[src/rtl/sata_regs_slave.sv]
// sata_regs_slave: register-domain endpoint executing one FIFO request at a time
// against a small register bank, returning a spaced one-cycle ack with read data.
module sata_regs_slave #(
  parameter int          ADDR_BITS  = 4,
  parameter int          CTRL_COUNT = 8,
  parameter int          ACK_GAP    = 3,
  parameter logic [31:0] ID_VALUE   = 32'h5A7A0001
) (
  input  logic                    ACLK,
  input  logic                    ARESETN,
  input  logic                    req_val,
  input  logic                    req_rd,
  input  logic [ADDR_BITS-1:0]    req_addr,
  input  logic [31:0]             req_wdata,
  output logic                    req_pop,
  output logic [31:0]             rsp_rdata,
  output logic                    rsp_ack,
  input  logic [31:0]             irq_set,
  input  logic [31:0]             status_in,
  output logic [32*CTRL_COUNT-1:0] ctrl_flat,
  output logic                    irq
);
  localparam int CW = $clog2(ACK_GAP + 1);
  typedef enum logic [1:0] {IDLE, EXEC, ACK, HOLD} state_t;
  state_t                        state_q, state_d;
  logic                          rd_q, rd_d, pop_q, pop_d, ack_q, ack_d, irq_q, irq_d, wr;
  logic [ADDR_BITS-1:0]          addr_q, addr_d;
  logic [31:0]                   wdata_q, wdata_d, rdata_q, rdata_d, is_q, is_d, ie_q, ie_d;
  logic [31:0]                   rval, clr;
  logic [CW-1:0]                 cnt_q, cnt_d;
  logic [CTRL_COUNT-1:0][31:0]   ctrl_q, ctrl_d;
  always_comb begin
    state_d = state_q;
    rd_d    = rd_q;
    addr_d  = addr_q;
    wdata_d = wdata_q;
    pop_d   = 1'b0;
    ack_d   = 1'b0;
    rdata_d = rdata_q;
    cnt_d   = cnt_q;
    ctrl_d  = ctrl_q;
    wr      = state_q == EXEC && !rd_q;
    rval    = addr_q == ADDR_BITS'(0) ? is_q :
              addr_q == ADDR_BITS'(1) ? ie_q :
              addr_q == ADDR_BITS'(2) ? status_in :
              addr_q == ADDR_BITS'(3) ? ID_VALUE : 32'h0;
    for (int k = 0; k < CTRL_COUNT; k++) begin
      if (addr_q == ADDR_BITS'(4 + k)) rval = ctrl_q[k];
      if (wr && addr_q == ADDR_BITS'(4 + k)) ctrl_d[k] = wdata_q;
    end
    ie_d  = wr && addr_q == ADDR_BITS'(1) ? wdata_q : ie_q;
    clr   = wr && addr_q == ADDR_BITS'(0) ? wdata_q : 32'h0;
    // set wins over a simultaneous write-1-to-clear of the same bit
    is_d  = (is_q & ~clr) | irq_set;
    irq_d = |(is_d & ie_d);
    case (state_q)
      IDLE: if (req_val) begin
        state_d = EXEC;
        pop_d   = 1'b1;
        rd_d    = req_rd;
        addr_d  = req_addr;
        wdata_d = req_wdata;
      end
      EXEC: begin
        state_d = ACK;
        ack_d   = 1'b1;
        rdata_d = rd_q ? rval : rdata_q;
      end
      ACK: begin
        state_d = HOLD;
        cnt_d   = CW'(ACK_GAP - 1);
      end
      HOLD: begin
        state_d = cnt_q == '0 ? IDLE : HOLD;
        cnt_d   = cnt_q == '0 ? cnt_q : cnt_q - 1'b1;
      end
      default: state_d = IDLE;
    endcase
  end
  always_ff @(posedge ACLK or negedge ARESETN) begin
    if (!ARESETN) begin
      state_q <= IDLE;
      rd_q    <= 1'b0;
      addr_q  <= '0;
      wdata_q <= '0;
      pop_q   <= 1'b0;
      ack_q   <= 1'b0;
      rdata_q <= '0;
      is_q    <= '0;
      ie_q    <= '0;
      irq_q   <= 1'b0;
      cnt_q   <= '0;
      ctrl_q  <= '0;
    end else begin
      state_q <= state_d;
      rd_q    <= rd_d;
      addr_q  <= addr_d;
      wdata_q <= wdata_d;
      pop_q   <= pop_d;
      ack_q   <= ack_d;
      rdata_q <= rdata_d;
      is_q    <= is_d;
      ie_q    <= ie_d;
      irq_q   <= irq_d;
      cnt_q   <= cnt_d;
      ctrl_q  <= ctrl_d;
    end
  end
  assign req_pop   = pop_q;
  assign rsp_ack   = ack_q;
  assign rsp_rdata = rdata_q;
  assign irq       = irq_q;
  assign ctrl_flat = ctrl_q;
endmodule

[config.mk]
export PLATFORM = ihp-sg13g2
export DESIGN_NAME = sata_regs_slave
export DESIGN_NICKNAME = d
export VERILOG_FILES = /design/src/rtl/sata_regs_slave.sv
export SDC_FILE = /design/constraint.sdc
export NUM_CORES = 1
export LEC_CHECK = 0
export BUFFER_PORTS_ARGS = -buffer_cell sg13g2_buf_4
export CAP_MARGIN = 15
export CORE_ASPECT_RATIO = 0.7
export CORE_MARGIN = 22
export CORE_UTILIZATION = 55
export DETAILED_ROUTE_END_ITERATION = 10
export MAX_ROUTING_LAYER = Metal4
export PLACE_DENSITY_LB_ADDON = 0.25
export SLEW_MARGIN = 20
export SYNTH_ARGS = -nofsm -noshare
export SYNTH_HDL_FRONTEND = slang
export SYNTH_SLANG_ARGS = --single-unit
export TNS_END_PERCENT = 20
[constraint.sdc]
create_clock -name ACLK -period 1.9 [get_ports ACLK]
set_clock_uncertainty 0.15 [all_clocks]
set_input_delay 0.095 -clock ACLK [delete_from_list [all_inputs] [get_ports ACLK]]
set_output_delay 0.095 -clock ACLK [all_outputs]
set_load 0.02 [all_outputs]
### After elaboration in Yosys (flattened, before gate mapping)

Index checks and enable logic that the tools add are counted.

* flip-flop bits (word level): 396
* memories kept: 0
* word-level logic and storage cells: 82
* latch bits: 0
* input bits: 104
* RAM bits: 0
* bits in read-only memories: 0

* reductions and logical operators: 20
* bitwise gates (word level): 4
* order comparisons: 0
* multiplexer cells: 22
* equality and inequality tests: 16
* multiply operators: 0
* shift operators: 0
* div/mod/pow operators: 0
* add/subtract/negate cells: 1

Operators with widths (number)
* 32-bit 2-to-1 mux: 13
* 32-bit bitwise AND: 2
* 32-bit NOT: 1
* 32-bit bitwise OR: 1
* 32-bit OR reduction: 1
* 31-bit 2-to-1 mux: 1
* 4-bit by 3-bit == test with 1-bit output (second input constant): 4
* 4-bit == test (second input constant): 4
* 1-bit logical AND: 11
* 4-bit by 2-bit == test with 1-bit output (second input constant): 2
* 2-bit case mux with 4 select lines: 1
* 2-bit 2-to-1 mux: 3
* 2-bit AND reduction: 3
* 2-bit == test (second input constant): 2
* 4-bit by 1-bit == test with 1-bit output (second input constant): 1
* 2-bit logical NOT: 2
* 4-bit logical NOT: 1
* 2-bit != test (second input constant): 2
* 2-bit case mux with 2 select lines: 1
* 1-bit 2-to-1 mux: 3
* 2-bit by 1-bit == test with 1-bit output (second input constant): 1
* 2-bit nonzero test: 1
* 2-bit by 1-bit subtractor with 2-bit output (second input constant): 1
* 1-bit logical NOT: 1

### Depth between registers and ports, before layout

Gate-level depths: netlist (run 1).

* depth in word-level cells: 13
* gate-level depth with buffers: 10
* gate-level depth less buffers: 7

### Worst setup path after synthesis (run 1)

OpenSTA, ideal clock, no wires.

* path type: register to register
* start point: register addr_q[2]
* end point: register irq_q, in the netlist irq
* arrival: 1.444 ns
* stages on the path, launching flop included: 9
* setup slack: 0.182 ns
* cells stage by stage: dfrbpq_1 > or2_1 > buf_2 > nor4_2 > buf_8 > mux2_2 > a22oi_1 > nand4_1 > or4_1

* elaborated cells on any way between the ends: 11

RTL lines
* start, declared: RTL line 27 `logic [ADDR_BITS-1:0] addr_q, addr_d;`
* start signal, assigned: RTL line 97 `addr_q <= addr_d;`
* 4-bit by 1-bit == test with 1-bit output: RTL line 51 `ie_d = wr && addr_q == ADDR_BITS'(1) ? wdata_q : ie_q;`
* 1-bit logical AND: RTL line 51
* 32-bit 2-to-1 mux: RTL line 51
* named net ie_d[29]: RTL line 28 `logic [31:0] wdata_q, wdata_d, rdata_q, rdata_d, is_q, is_d, ie_q, ie_d;`
* 32-bit bitwise AND: RTL line 55 `irq_d = |(is_d & ie_d);`
* 32-bit OR reduction: RTL line 55
* named net irq_d: RTL line 26 `logic rd_q, rd_d, pop_q, pop_d, ack_q, ack_d, irq_q, irq_d, wr;`
* end signal, assigned: RTL line 104 `irq_q <= irq_d;`
* end, declared: RTL line 26

The timed path passes the listed nets, and every way through them passes these cells.
A chain may end at the register's enable or synchronous reset.

### Final worst setup path (run 1)

* start point: register addr_q[3]
* end point: register irq_q, in the netlist irq

Same word-level chain as after synthesis.

==> out/metrics.json, run 1 <==
{
  "wl": {"value": 92550, "unit": "um"},
  "synth-seq-area-share": {"value": 61.92, "unit": "%"},
  "drtPass1Iterations": {"value": 5},
  "mappedNetlistNets": {"value": 1470},
  "placedInstanceArea": {"value": 38140, "unit": "um2"},
  "startpoint_class_of_the_critical_path": {"value": "flop"},
  "final-seq-area": {"value": 19400, "unit": "um2"},
  "initial_core_util": {"value": 55.91, "unit": "%"},
  "irDropWorstVdd": {"value": 0.01101, "unit": "V"},
  "postSynthRegisterBits": {"value": 396},
  "clock_tree.buffer_depth": {"value": 3},
  "min_period_over_period": {"value": 97.96, "unit": "%"},
  "timing_worst_setup_path_type": {"value": "flop to flop"},
  "setup_viol_count_final": {"value": 0},
  "design_area": {"value": 42870, "unit": "um2"},
  "synth_largest_type_area_fraction": {"value": 61.92, "unit": "%"},
  "die-width": {"value": 329.3, "unit": "um"},
  "post_route_cells_drive_above_1_share": {"value": 27.15, "unit": "%"},
  "detail_route.wl_per_cell": {"value": 44.71, "unit": "um"},
  "pre_cts_slack": {"value": -37.57, "unit": "ps"},
  "cp_max_fo": {"value": 8},
  "cap_viol_max_count": {"value": 0},
  "nNetsFinal": {"value": 2169},
  "post_synth_num_cell_types": {"value": 29},
  "worstPathRequired": {"value": 1910, "unit": "ps"},
  "cts_max_level": {"value": 3},
  "kind_of_end_point_of_the_critical_path": {"value": "flop"},
  "detail_route.drc_violations": {"value": 0},
  "grt_start_max_net_pins": {"value": 9},
  "floorplan.rows": {"value": 52},
  "syn_area": {"value": 31330, "unit": "um2"},
  "tightest_pin_transition": {"value": 340.7, "unit": "ps"},
  "antenna_violating_nets_post_route": {"value": 0},
  "grt_pass1_vias": {"value": 14942},
  "relative_slew_margins": {"value": 86.41, "unit": "%"},
  "clk_pin_slew": {"value": 30, "unit": "ps"},
  "cts_tree": {"value": "done"},
  "grt_pass1_wl": {"value": 131900, "unit": "um"},
  "vias": {"value": 14177},
  "layout-area-overhead-vs-synth": {"value": 36.80, "unit": "%"},
  "syn_inst": {"value": 1366},
  "pwr_density_cell": {"value": 728.7, "unit": "nW/um2"},
  "synth-warning-count": {"value": 1},
  "max_clock_freq": {"value": 537.3, "unit": "MHz"},
  "top_level_ports": {"value": 395},
  "synth.top_cells.by_area": {"value": "dfrbpq_1 62%, mux2_1 18%, a22oi_1 6.1%"},
  "cts_made_buffers": {"value": 59},
  "die_outline_height": {"value": 243.7, "unit": "um"},
  "cp_arrival": {"value": 1870, "unit": "ps"},
  "overflow": {"value": 0},
  "fill_cells": {"value": 2039},
  "multi_input_area": {"value": 10620, "unit": "um2"},
  "gp_congestion": {"value": 0.7469},
  "syn_area_per_cell": {"value": 22.94, "unit": "um2"},
  "port_buffers": {"value": 394},
  "track_usage": {"value": 20.47, "unit": "%"},
  "final_common_cell": {"value": "buf_4"},
  "timing_max_transition_violations_final": {"value": 0},
  "drv_fanout": {"value": 0},
  "setup_repair_after_global_routing_missed_its_margin": {"value": "yes"},
  "critical_path.cell_chain": {"value": "or2_1 > nor4_2 > buf_2 > buf_8 > buf_4 > mux2_2 > a22oi_1 > nand4_1 > or4_1"},
  "dp_hpwl": {"value": 71660, "unit": "um"},
  "worst_slack": {"value": 38.77, "unit": "ps"},
  "cts_sinks": {"value": 396},
  "avgViaCountPerCell": {"value": 6.849},
  "worst_hold_path_type": {"value": "flop to flop"},
  "initial_antenna_violation_count": {"value": 0},
  "leakagePower": {"value": 1259, "unit": "nW"},
  "tap_cells": {"value": 0},
  "finalCriticalPeriod": {"value": 1861, "unit": "ps"},
  "final_cell_mix": {"value": "405 x buf_4, 396 x dfrbpq_1, 315 x mux2_1, 188 x buf_1, 177 x a22oi_1"},
  "outcome": {"value": "finished, final reports clean"},
  "hold_violations": {"value": 0},
  "layout.core_utilization": {"value": 76.49, "unit": "%"},
  "antenna-diode-count": {"value": 0},
  "fp.coreArea": {"value": 56040, "unit": "um2"},
  "netlist.top_cell.by_area": {"value": "dfrbpq_1"},
  "cp_slowest_cell": {"value": "dfrbpq_1"},
  "worst_skew_pair.late_latency": {"value": 280, "unit": "ps"},
  "timing.critical_path.slowest_cell_delay": {"value": 210, "unit": "ps"},
  "cts-root-buf": {"value": "buf_16"},
  "drtIter0Drc": {"value": 1225},
  "floorplan.die_area": {"value": 80250, "unit": "um2"}
}
-- cells in the mapped netlist, drive strengths merged --
| cell type | count |
|---|---|
| a21o | 3 |
| a21oi | 83 |
| a22oi | 177 |
| and3 | 1 |
| buf | 120 |
| dfrbpq | 396 |
| inv | 39 |
| mux2 | 325 |
| nand2 | 56 |
| nand2b | 5 |
| nand3 | 10 |
| nand4 | 30 |
| nor2 | 63 |
| nor2b | 37 |
| nor3 | 12 |
| nor4 | 3 |
| o21ai | 4 |
| or2 | 1 |
| or4 | 1 |
-- stage by stage --
step	hold slack [ps]	total power, mW	instances	TNS [ps]
CTS	145.6	31.07	2066	0
finish	144.2	31.24	2070	0
global placement	130.2	23.35	1896	0
floorplan	42.01	19.29	1366	0
global route	168.2	32.11	2070	-28.44
detailed placement	131.8	23.51	1896	-37.57
-- state kept, by name (all words and copies together), names as in the netlist --
register / flops
addr_q: 4
wdata_q: 32
irq: 1
ctrl_flat: 256
ie_q: 32
rsp_ack: 1
req_pop: 1
rsp_rdata: 32
cnt_q: 2
rd_q: 1
is_q: 32
state_q: 2
-- cells by family after synthesis --
family / synth area share (%)
AO/OA/AOI/OAI: 8.961
flip-flops: 61.92
multiplexers: 18.88
buffers and inverters: 4.211
AND/OR/NAND/NOR: 6.023
-- worst paths after layout --
| kind | from | endpoint | depth (start not counted) | slack (ps) |
|---|---|---|---|---|
| max in group asynchronous | ARESETN | ctrl_flat[118] | 5 | 590 |
| worst min register to register | rsp_rdata[18] | rsp_rdata[18] | 2 | 140 |
| worst max register to register | addr_q[3] | irq | 9 | 40 |
| worst min-delay path | rsp_rdata[18] | rsp_rdata[18] | 2 | 140 |
| min in group asynchronous | ARESETN | ctrl_flat[211] | 3 | 390 |
| worst max-delay path | addr_q[3] | irq | 9 | 40 |
-- area by class of cell --
type	count	share of cell area, %
Clock buffer	65	6.878
Timing Repair Buffer	758	22.57
Multi-Input combinational cell	811	24.77
Inverter	39	0.4995
Sequential cell	396	45.26
Clock inverter	1	0.02540
-- timing repair --
action                                  4_1_cts  5_1_grt
hold buffers                                103        0
endpoints found under the setup margin        1        6
gates resized for setup                       1        5
hold endpoints to repair                    104        0
pin swaps                                     1        8
setup buffers                                 1        4
-- report_power, final --
| part | internal, mW | switching [mW] |
|---|---|---|
| clock | 4.97 | 2.50 |
| sequential | 14.5 | 1.47 |
| combinational | 3.70 | 4.12 |
| total | 23.1 | 8.09 |
-- worst max-delay path: cells and delay by family (launching register included) --
family / cells / cell delay, ps
buffers and inverters: 3 / 360
AOI/OAI and AO/OA: 1 / 160
muxes: 1 / 180
and+or+nand+nor: 4 / 670
DFF: 1 / 210
-- metal layers --
layer,vias to the layer above,track usage (%),routed length [um]
Metal3,530,25.63,44810
Metal1,6663,-,-
Metal4,0,0.4659,3602
Metal2,6984,33.82,44140
Metal5,-,-,0
Power figures use the tool's default switching activity.
==> run 2: changes to the inputs <==
--- a/config.mk
+++ b/config.mk
@@ -9,7 +9,7 @@
 export CAP_MARGIN = 15
 export CORE_ASPECT_RATIO = 0.7
 export CORE_MARGIN = 22
-export CORE_UTILIZATION = 55
+export CORE_UTILIZATION = 50
 export DETAILED_ROUTE_END_ITERATION = 10
 export MAX_ROUTING_LAYER = Metal4
 export PLACE_DENSITY_LB_ADDON = 0.25
==> out/metrics.json, run 2 (synthesized netlist as in run 1, its figures left out) <==
{
  "grt_start_max_net_pins": {"value": 9, "change": "unchanged"},
  "port_buffers": {"value": 394, "change": "unchanged"},
  "relative_slew_margins": {"value": 88.46, "unit": "%", "change": "+2.1 points"},
  "hold_violations": {"value": 0, "change": "unchanged"},
  "irDropWorstVdd": {"value": 0.01911, "unit": "V", "change": "+74%"},
  "timing_max_transition_violations_final": {"value": 0, "change": "unchanged"},
  "cts_sinks": {"value": 396, "change": "unchanged"},
  "drv_fanout": {"value": 0, "change": "unchanged"},
  "tap_cells": {"value": 0, "change": "unchanged"},
  "avgViaCountPerCell": {"value": 6.747, "change": "-1.5%"},
  "nNetsFinal": {"value": 2173, "change": "+0.18%"},
  "overflow": {"value": 0, "change": "unchanged"},
  "kind_of_end_point_of_the_critical_path": {"value": "flop"},
  "pre_cts_slack": {"value": -9.688, "unit": "ps", "change": "+27.88 ps"},
  "top_level_ports": {"value": 395, "change": "unchanged"},
  "gp_congestion": {"value": 0.7344, "change": "-1.7%"},
  "outcome": {"value": "finished, final reports clean"},
  "metal3_length": {"value": 45780, "unit": "um", "change": "+2.2%"},
  "largest_register_ffs": {"value": 256, "change": "unchanged"},
  "grt_pass1_wl": {"value": 131900, "unit": "um", "change": "about the same"},
  "cp_max_fo": {"value": 8, "change": "unchanged"},
  "placedInstanceArea": {"value": 38270, "unit": "um2", "change": "+0.35%"},
  "final_cell_mix": {"value": "415 x buf_4, 396 x dfrbpq_1, 315 x mux2_1, 179 x buf_1, 177 x a22oi_1"},
  "initial_core_util": {"value": 50.40, "unit": "%", "change": "-5.5 points"},
  "detail_route.wl_per_cell": {"value": 44.74, "unit": "um", "change": "about the same"},
  "worstPathRequired": {"value": 1910, "unit": "ps", "change": "about the same"},
  "antenna_violating_nets_post_route": {"value": 0, "change": "unchanged"},
  "clk_pin_slew": {"value": 20, "unit": "ps", "change": "about the same"},
  "setup_repair_after_global_routing_missed_its_margin": {"value": "yes"},
  "detail_route.drc_violations": {"value": 0, "change": "unchanged"},
  "cts_tree": {"value": "done"},
  "dr_wl_metal4": {"value": 3348, "unit": "um", "change": "-7.1%"},
  "fp.coreArea": {"value": 62170, "unit": "um2", "change": "+11%"},
  "tightest_pin_transition": {"value": 289.3, "unit": "ps", "change": "-51.43 ps"},
  "clock_tree.buffer_depth": {"value": 3, "change": "unchanged"},
  "finalCriticalPeriod": {"value": 1807, "unit": "ps", "change": "-54.69 ps"},
  "reg2reg_slack": {"value": 90, "unit": "ps", "change": "+50 ps"},
  "initial_antenna_violation_count": {"value": 0, "change": "unchanged"},
  "cts_max_level": {"value": 3, "change": "unchanged"},
  "max_clock_freq": {"value": 553.5, "unit": "MHz", "change": "+3.0%"},
  "route.top_layer_used": {"value": "Metal4"},
  "startpoint_class_of_the_critical_path": {"value": "flop"},
  "cts-root-buf": {"value": "buf_16"},
  "pwr_density_cell": {"value": 727.4, "unit": "nW/um2", "change": "-0.18%"},
  "fill_cells": {"value": 2576, "change": "+26%"},
  "post_route_cells_drive_above_1_share": {"value": 27.63, "unit": "%", "change": "+0.48 points"},
  "die-width": {"value": 343.2, "unit": "um", "change": "+4.2%"},
  "worst_slack": {"value": 93.46, "unit": "ps", "change": "+54.69 ps"},
  "design_area": {"value": 43000, "unit": "um2", "change": "+0.32%"},
  "worst_hold_path_type": {"value": "flop to flop"},
  "setup_viol_count_final": {"value": 0, "change": "unchanged"},
  "dp_hpwl": {"value": 72940, "unit": "um", "change": "+1.8%"},
  "antenna-diode-count": {"value": 0, "change": "unchanged"},
  "layout-area-overhead-vs-synth": {"value": 37.23, "unit": "%"},
  "timing_worst_setup_path_type": {"value": "flop to flop"},
  "cp_arrival": {"value": 1810, "unit": "ps", "change": "-60 ps"},
  "leakagePower": {"value": 1625, "unit": "nW", "change": "+29%"},
  "min_period_over_period": {"value": 95.08, "unit": "%", "change": "-2.9 points"},
  "post-layout-total-power": {"value": 31.28, "unit": "mW", "change": "+0.14%"},
  "track_usage": {"value": 18.73, "unit": "%", "change": "-1.7 points"},
  "drtPass1Iterations": {"value": 5, "change": "unchanged"},
  "worst_skew_pair.late_latency": {"value": 280, "unit": "ps", "change": "about the same"},
  "layout.core_utilization": {"value": 69.17, "unit": "%", "change": "-7.3 points"},
  "metal2Wirelength": {"value": 43670, "unit": "um", "change": "-1.1%"},
  "cts_made_buffers": {"value": 59, "change": "unchanged"},
  "grt_pass1_vias": {"value": 14892, "change": "-0.33%"},
  "floorplan.rows": {"value": 55, "change": "+5.8%"},
  "wl": {"value": 92800, "unit": "um", "change": "+0.27%"},
  "floorplan.die_area": {"value": 86990, "unit": "um2", "change": "+8.4%"},
  "cap_viol_max_count": {"value": 0, "change": "unchanged"},
  "drtIter0Drc": {"value": 924, "change": "-25%"},
  "die_outline_height": {"value": 253.5, "unit": "um", "change": "+4.0%"},
  "final_common_cell": {"value": "buf_4"},
  "vias": {"value": 13994, "change": "-1.3%"}
}
==> run 2: changes by cell type in the layout (fill, tap and decap cells not counted) <==
cell and change:
buf_4 +10, dlygate4sd3_1 +2, buf_1 -9, buf_8 +1
==> run 2: final timing paths <==
kind / from / end / cells after the start
min reg2reg: rsp_rdata[18] / rsp_rdata[18] / 2
max reg2reg: addr_q[1] / irq / 8
max: addr_q[1] / irq / 8
min in group asynchronous: ARESETN / ctrl_flat[167] / 2
max in group asynchronous: ARESETN / ctrl_flat[151] / 5
min: rsp_rdata[18] / rsp_rdata[18] / 2
==> run 2: what timing repair did <==
action | in CTS | in global routing
hold buffers | 105 | 0
setup buffers | 1 | 3
endpoints found under the setup margin | 1 | 2
hold endpoints to repair | 103 | 0
gates resized for setup | 0 | 5
pin swaps | 1 | 2
==> run 2: layer usage <==
metal	global-route usage, %	vias to the layer above
Metal1	-	6672
Metal4	0.3651	0
Metal3	24.24	509
Metal2	30.17	6813
Metal5	-	-
==> run 2: where the power goes <==
group          internal [mW]  switching, mW
sequential              14.5           1.54
clock                   4.97           2.51
combinational           3.75           4.03
==> run 2: cell type report <==
cell class | count | area (um2) | area share (%)
clock buffer | 65 | 2948 | 6.857
timing repair buffer | 762 | 9812 | 22.82
multi-input combinational | 811 | 10620 | 24.69
sequential | 396 | 19400 | 45.11
clock inverter | 1 | 10.89 | 0.02532
inverter | 39 | 214.1 | 0.4979
==> run 2: worst max-delay path, stage by stage (launching register included) <==
cell and delay (ps):
dfrbpq_1 200, nor4_2 160, and3_2 270, buf_2 180, buf_1 130, a21oi_1 100
a22oi_1 110, nand4_1 150, or4_1 220
==> run 2: through the flow <==
step	setup TNS, ps	hold slack, ps	cells
after global placement	0	131.3	1899
final	0	140.8	2074
after CTS	0	142.3	2071
after floorplan	0	42.01	1366
after global routing	-9.978	153.9	2074
after detailed placement	-9.688	133.5	1899
==> run 3: changes to the inputs <==
--- a/config.mk
+++ b/config.mk
@@ -5,6 +5,7 @@
 export SDC_FILE = /design/constraint.sdc
 export NUM_CORES = 1
 export LEC_CHECK = 0
+export ABC_AREA = 1
 export BUFFER_PORTS_ARGS = -buffer_cell sg13g2_buf_4
 export CAP_MARGIN = 15
 export CORE_ASPECT_RATIO = 0.7
==> out/metrics.json, run 3 <==
{
  "track_usage": {"value": 20.03, "unit": "%", "change": "+1.3 points"},
  "postSynth.topFlopCell": {"value": "dfrbpq_1"},
  "post_route_cells_drive_above_1_share": {"value": 24.83, "unit": "%", "change": "-2.8 points"},
  "max_clock_freq": {"value": 569.0, "unit": "MHz", "change": "+2.8%"},
  "worst_hold_path_type": {"value": "input port to flop"},
  "outcome": {"value": "finished, final reports clean"},
  "tap_cells": {"value": 0, "change": "unchanged"},
  "timing.setup.tns": {"value": 0, "unit": "ps", "change": "unchanged"},
  "irDropWorstVdd": {"value": 0.01980, "unit": "V", "change": "+3.6%"},
  "synth-seq-area-share": {"value": 60.64, "unit": "%", "change": "-1.3 points"},
  "layout.core_utilization": {"value": 69.56, "unit": "%", "change": "+0.39 points"},
  "startpoint_class_of_the_critical_path": {"value": "flop"},
  "crit_path_start": {"value": "addr_q[1]"},
  "hold_slack": {"value": 50.82, "unit": "ps", "change": "-90.00 ps"},
  "worst_skew_pair.late_latency": {"value": 280, "unit": "ps", "change": "about the same"},
  "yosys-top-cells-count": {"value": "454 x nand2_1, 396 x dfrbpq_1, 345 x o21ai_1"},
  "netlist.top_cell.by_area": {"value": "dfrbpq_1"},
  "clock_tree.buffer_depth": {"value": 3, "change": "unchanged"},
  "initial_antenna_violation_count": {"value": 1, "change": "+1"},
  "overflow": {"value": 0, "change": "unchanged"},
  "worstPathRequired": {"value": 1920, "unit": "ps", "change": "about the same"},
  "initial_core_util": {"value": 50.97, "unit": "%", "change": "+0.57 points"},
  "avgViaCountPerCell": {"value": 6.534, "change": "-3.2%"},
  "floorplan.rows": {"value": 55, "change": "unchanged"},
  "pwr_density_cell": {"value": 766.8, "unit": "nW/um2", "change": "+5.4%"},
  "die_outline_height": {"value": 255.6, "unit": "um", "change": "+0.86%"},
  "setup_viol_count_final": {"value": 0, "change": "unchanged"},
  "grt_pass1_vias": {"value": 17152, "change": "+15%"},
  "floorplan.die_area": {"value": 88540, "unit": "um2", "change": "+1.8%"},
  "cp_slowest_cell": {"value": "buf_1"},
  "vias": {"value": 16957, "change": "+21%"},
  "gp_congestion": {"value": 0.7514, "change": "+2.3%"},
  "cts_setup_buffers": {"value": 0, "change": "-1"},
  "cap_viol_max_count": {"value": 0, "change": "unchanged"},
  "drtIter0Drc": {"value": 1403, "change": "+52%"},
  "layout-area-overhead-vs-synth": {"value": 36.47, "unit": "%"},
  "synth_largest_type_area_fraction": {"value": 60.64, "unit": "%", "change": "-1.3 points"},
  "antenna_violating_nets_post_route": {"value": 0, "change": "unchanged"},
  "grt_pass1_wl": {"value": 144700, "unit": "um", "change": "+9.7%"},
  "final_common_cell": {"value": "nand2_1"},
  "metal3_length": {"value": 48650, "unit": "um", "change": "+6.3%"},
  "cp_max_fo": {"value": 7, "change": "-1"},
  "timing.hold.worst.start": {"value": "status_in[2]"},
  "synth.top_cells.by_area": {"value": "dfrbpq_1 61%, nand2_1 10%, o21ai_1 9.8%"},
  "syn_area_per_cell": {"value": 17.31, "unit": "um2", "change": "-25%"},
  "leakagePower": {"value": 1591, "unit": "nW", "change": "-2.1%"},
  "die-width": {"value": 346.3, "unit": "um", "change": "+0.91%"},
  "post_synth_num_cell_types": {"value": 29, "change": "unchanged"},
  "setup_repair_after_global_routing_missed_its_margin": {"value": "no"},
  "critical_path.cell_chain": {"value": "inv_1 > nor2_1 > nand2_1 > inv_4 > buf_1 > a221oi_1 > nand3_1 > o21ai_1 > nand2_1"},
  "cts_sinks": {"value": 396, "change": "unchanged"},
  "cts-root-buf": {"value": "buf_16"},
  "syn_area": {"value": 31990, "unit": "um2", "change": "+2.1%"},
  "metal2Wirelength": {"value": 47370, "unit": "um", "change": "+8.5%"},
  "cts_tree": {"value": "done"},
  "grt_start_max_net_pins": {"value": 9, "change": "unchanged"},
  "drtPass1Iterations": {"value": 5, "change": "unchanged"},
  "nNetsFinal": {"value": 2693, "change": "+24%"},
  "dp_hpwl": {"value": 79110, "unit": "um", "change": "+8.5%"},
  "cts_max_level": {"value": 3, "change": "unchanged"},
  "worstReg2RegStart": {"value": "addr_q[1]"},
  "min_period_over_period": {"value": 92.50, "unit": "%", "change": "-2.6 points"},
  "clk_pin_slew": {"value": 30, "unit": "ps", "change": "about the same"},
  "finalCriticalPeriod": {"value": 1758, "unit": "ps", "change": "-48.97 ps"},
  "drv_fanout": {"value": 0, "change": "unchanged"},
  "dr_wl_metal4": {"value": 4609, "unit": "um", "change": "+38%"},
  "kind_of_end_point_of_the_critical_path": {"value": "flop"},
  "detail_route.wl_per_cell": {"value": 38.78, "unit": "um", "change": "-13%"},
  "wl": {"value": 100600, "unit": "um", "change": "+8.4%"},
  "placed_cells_incl_taps": {"value": 2435, "change": "+28%"},
  "syn_inst": {"value": 1848, "change": "+35%"},
  "relative_slew_margins": {"value": 83.05, "unit": "%", "change": "-5.4 points"},
  "synth-warning-count": {"value": 1, "change": "unchanged"},
  "tightest_pin_transition": {"value": 425.0, "unit": "ps", "change": "+135.8 ps"},
  "critical_path.most_common_cell": {"value": "nand2_1"},
  "layoutNonFillerInstCount": {"value": 2595, "change": "+25%"},
  "cts_made_buffers": {"value": 59, "change": "unchanged"},
  "detail_route.drc_violations": {"value": 0, "change": "unchanged"},
  "critical-path-top-delay-family": {"value": "simple AND/OR/NAND/NOR gates"},
  "critical_path_buf_inv_count": {"value": 3, "change": "+1"},
  "mappedNetlistNets": {"value": 1952, "change": "+33%"},
  "port_buffers": {"value": 394, "change": "unchanged"},
  "cp_arrival": {"value": 1770, "unit": "ps", "change": "-40 ps"},
  "timing_max_transition_violations_final": {"value": 0, "change": "unchanged"},
  "timing.critical_path.slowest_cell_delay": {"value": 310, "unit": "ps", "change": "+40 ps"},
  "largest_register_ffs": {"value": 256, "change": "unchanged"},
  "postSynthRegisterBits": {"value": 396, "change": "unchanged"},
  "fp.coreArea": {"value": 62770, "unit": "um2", "change": "+0.96%"},
  "yosysMostFrequentCell": {"value": "nand2_1"},
  "top_level_ports": {"value": 395, "change": "unchanged"},
  "final_cell_mix": {"value": "453 x nand2_1, 406 x buf_4, 396 x dfrbpq_1, 345 x o21ai_1, 254 x buf_1"},
  "timing_worst_setup_path_type": {"value": "flop to flop"},
  "hold_violations": {"value": 0, "change": "unchanged"}
}
==> run 3: layer usage <==
metal	vias up	global-route usage, %	part of all wire, %
Metal1	8023	-	-
Metal2	8252	33.23	47
Metal3	682	25.07	48
Metal4	0	0.3865	4.6
Metal5	-	-	0
==> run 3: what timing repair did <==
| item | CTS | global route |
|---|---|---|
| endpoints found under the hold margin | 93 | 0 |
| gates resized for setup | 0 | 2 |
| hold buffers | 93 | 0 |
| setup endpoints to repair | 0 | 12 |
==> run 3: worst paths after layout <==
check / slack, ps / depth (start not counted) / end
setup / recovery: 140 / 9 / rsp_rdata[24]
hold / removal: 50 / 5 / rsp_rdata[2]
setup reg to reg: 140 / 9 / rsp_rdata[24]
hold reg to reg: 140 / 2 / rsp_rdata[7]
max in group asynchronous: 870 / 4 / ie_q[28]
min in group asynchronous: 60 / 2 / ctrl_flat[28]
==> run 3: worst register-to-register path, stage delays in order (launching register included) <==
cell      delay (ps)
dfrbpq_1         220
inv_1             70
nor2_1           140
nand2_1          260
inv_4            130
buf_1            320
a221oi_1         180
nand3_1           80
o21ai_1           70
nand2_1           40
==> run 3: power by group <==
group          internal, mW  switching [mW]  total (mW)
sequential             15.0            1.55        16.6
combinational          3.78            5.62        9.40
clock                  4.97            2.53        7.50
==> run 3: final cells by class <==
cell class,count,area [um2]
multi-input combinational,1235,10990
fill,2787,19110
timing repair buffer,797,9742
clock buffer,65,2948
sequential,396,19400
antenna,1,5.443
clock inverter,1,10.89
inverter,100,564.3
==> run 3: through the flow <==
| step | power (mW) | instance area [um2] | setup WS, ps |
|---|---|---|---|
| floorplan | 20.56 | 31990 | 524.8 |
| global placement | 25.55 | 39170 | 211.0 |
| detailed placement | 25.75 | 39170 | 116.9 |
| CTS | 33.33 | 43650 | 116.3 |
| global route | 34.66 | 43660 | 43.28 |
| finish | 33.48 | 43660 | 142.4 |
==> run 3: cells by family after synthesis <==
| group | synth area share, % |
|---|---|
| simple gates | 19.30 |
| mux | 0.1702 |
| flops | 60.64 |
| buf+inv | 5.042 |
| compound gates | 14.85 |
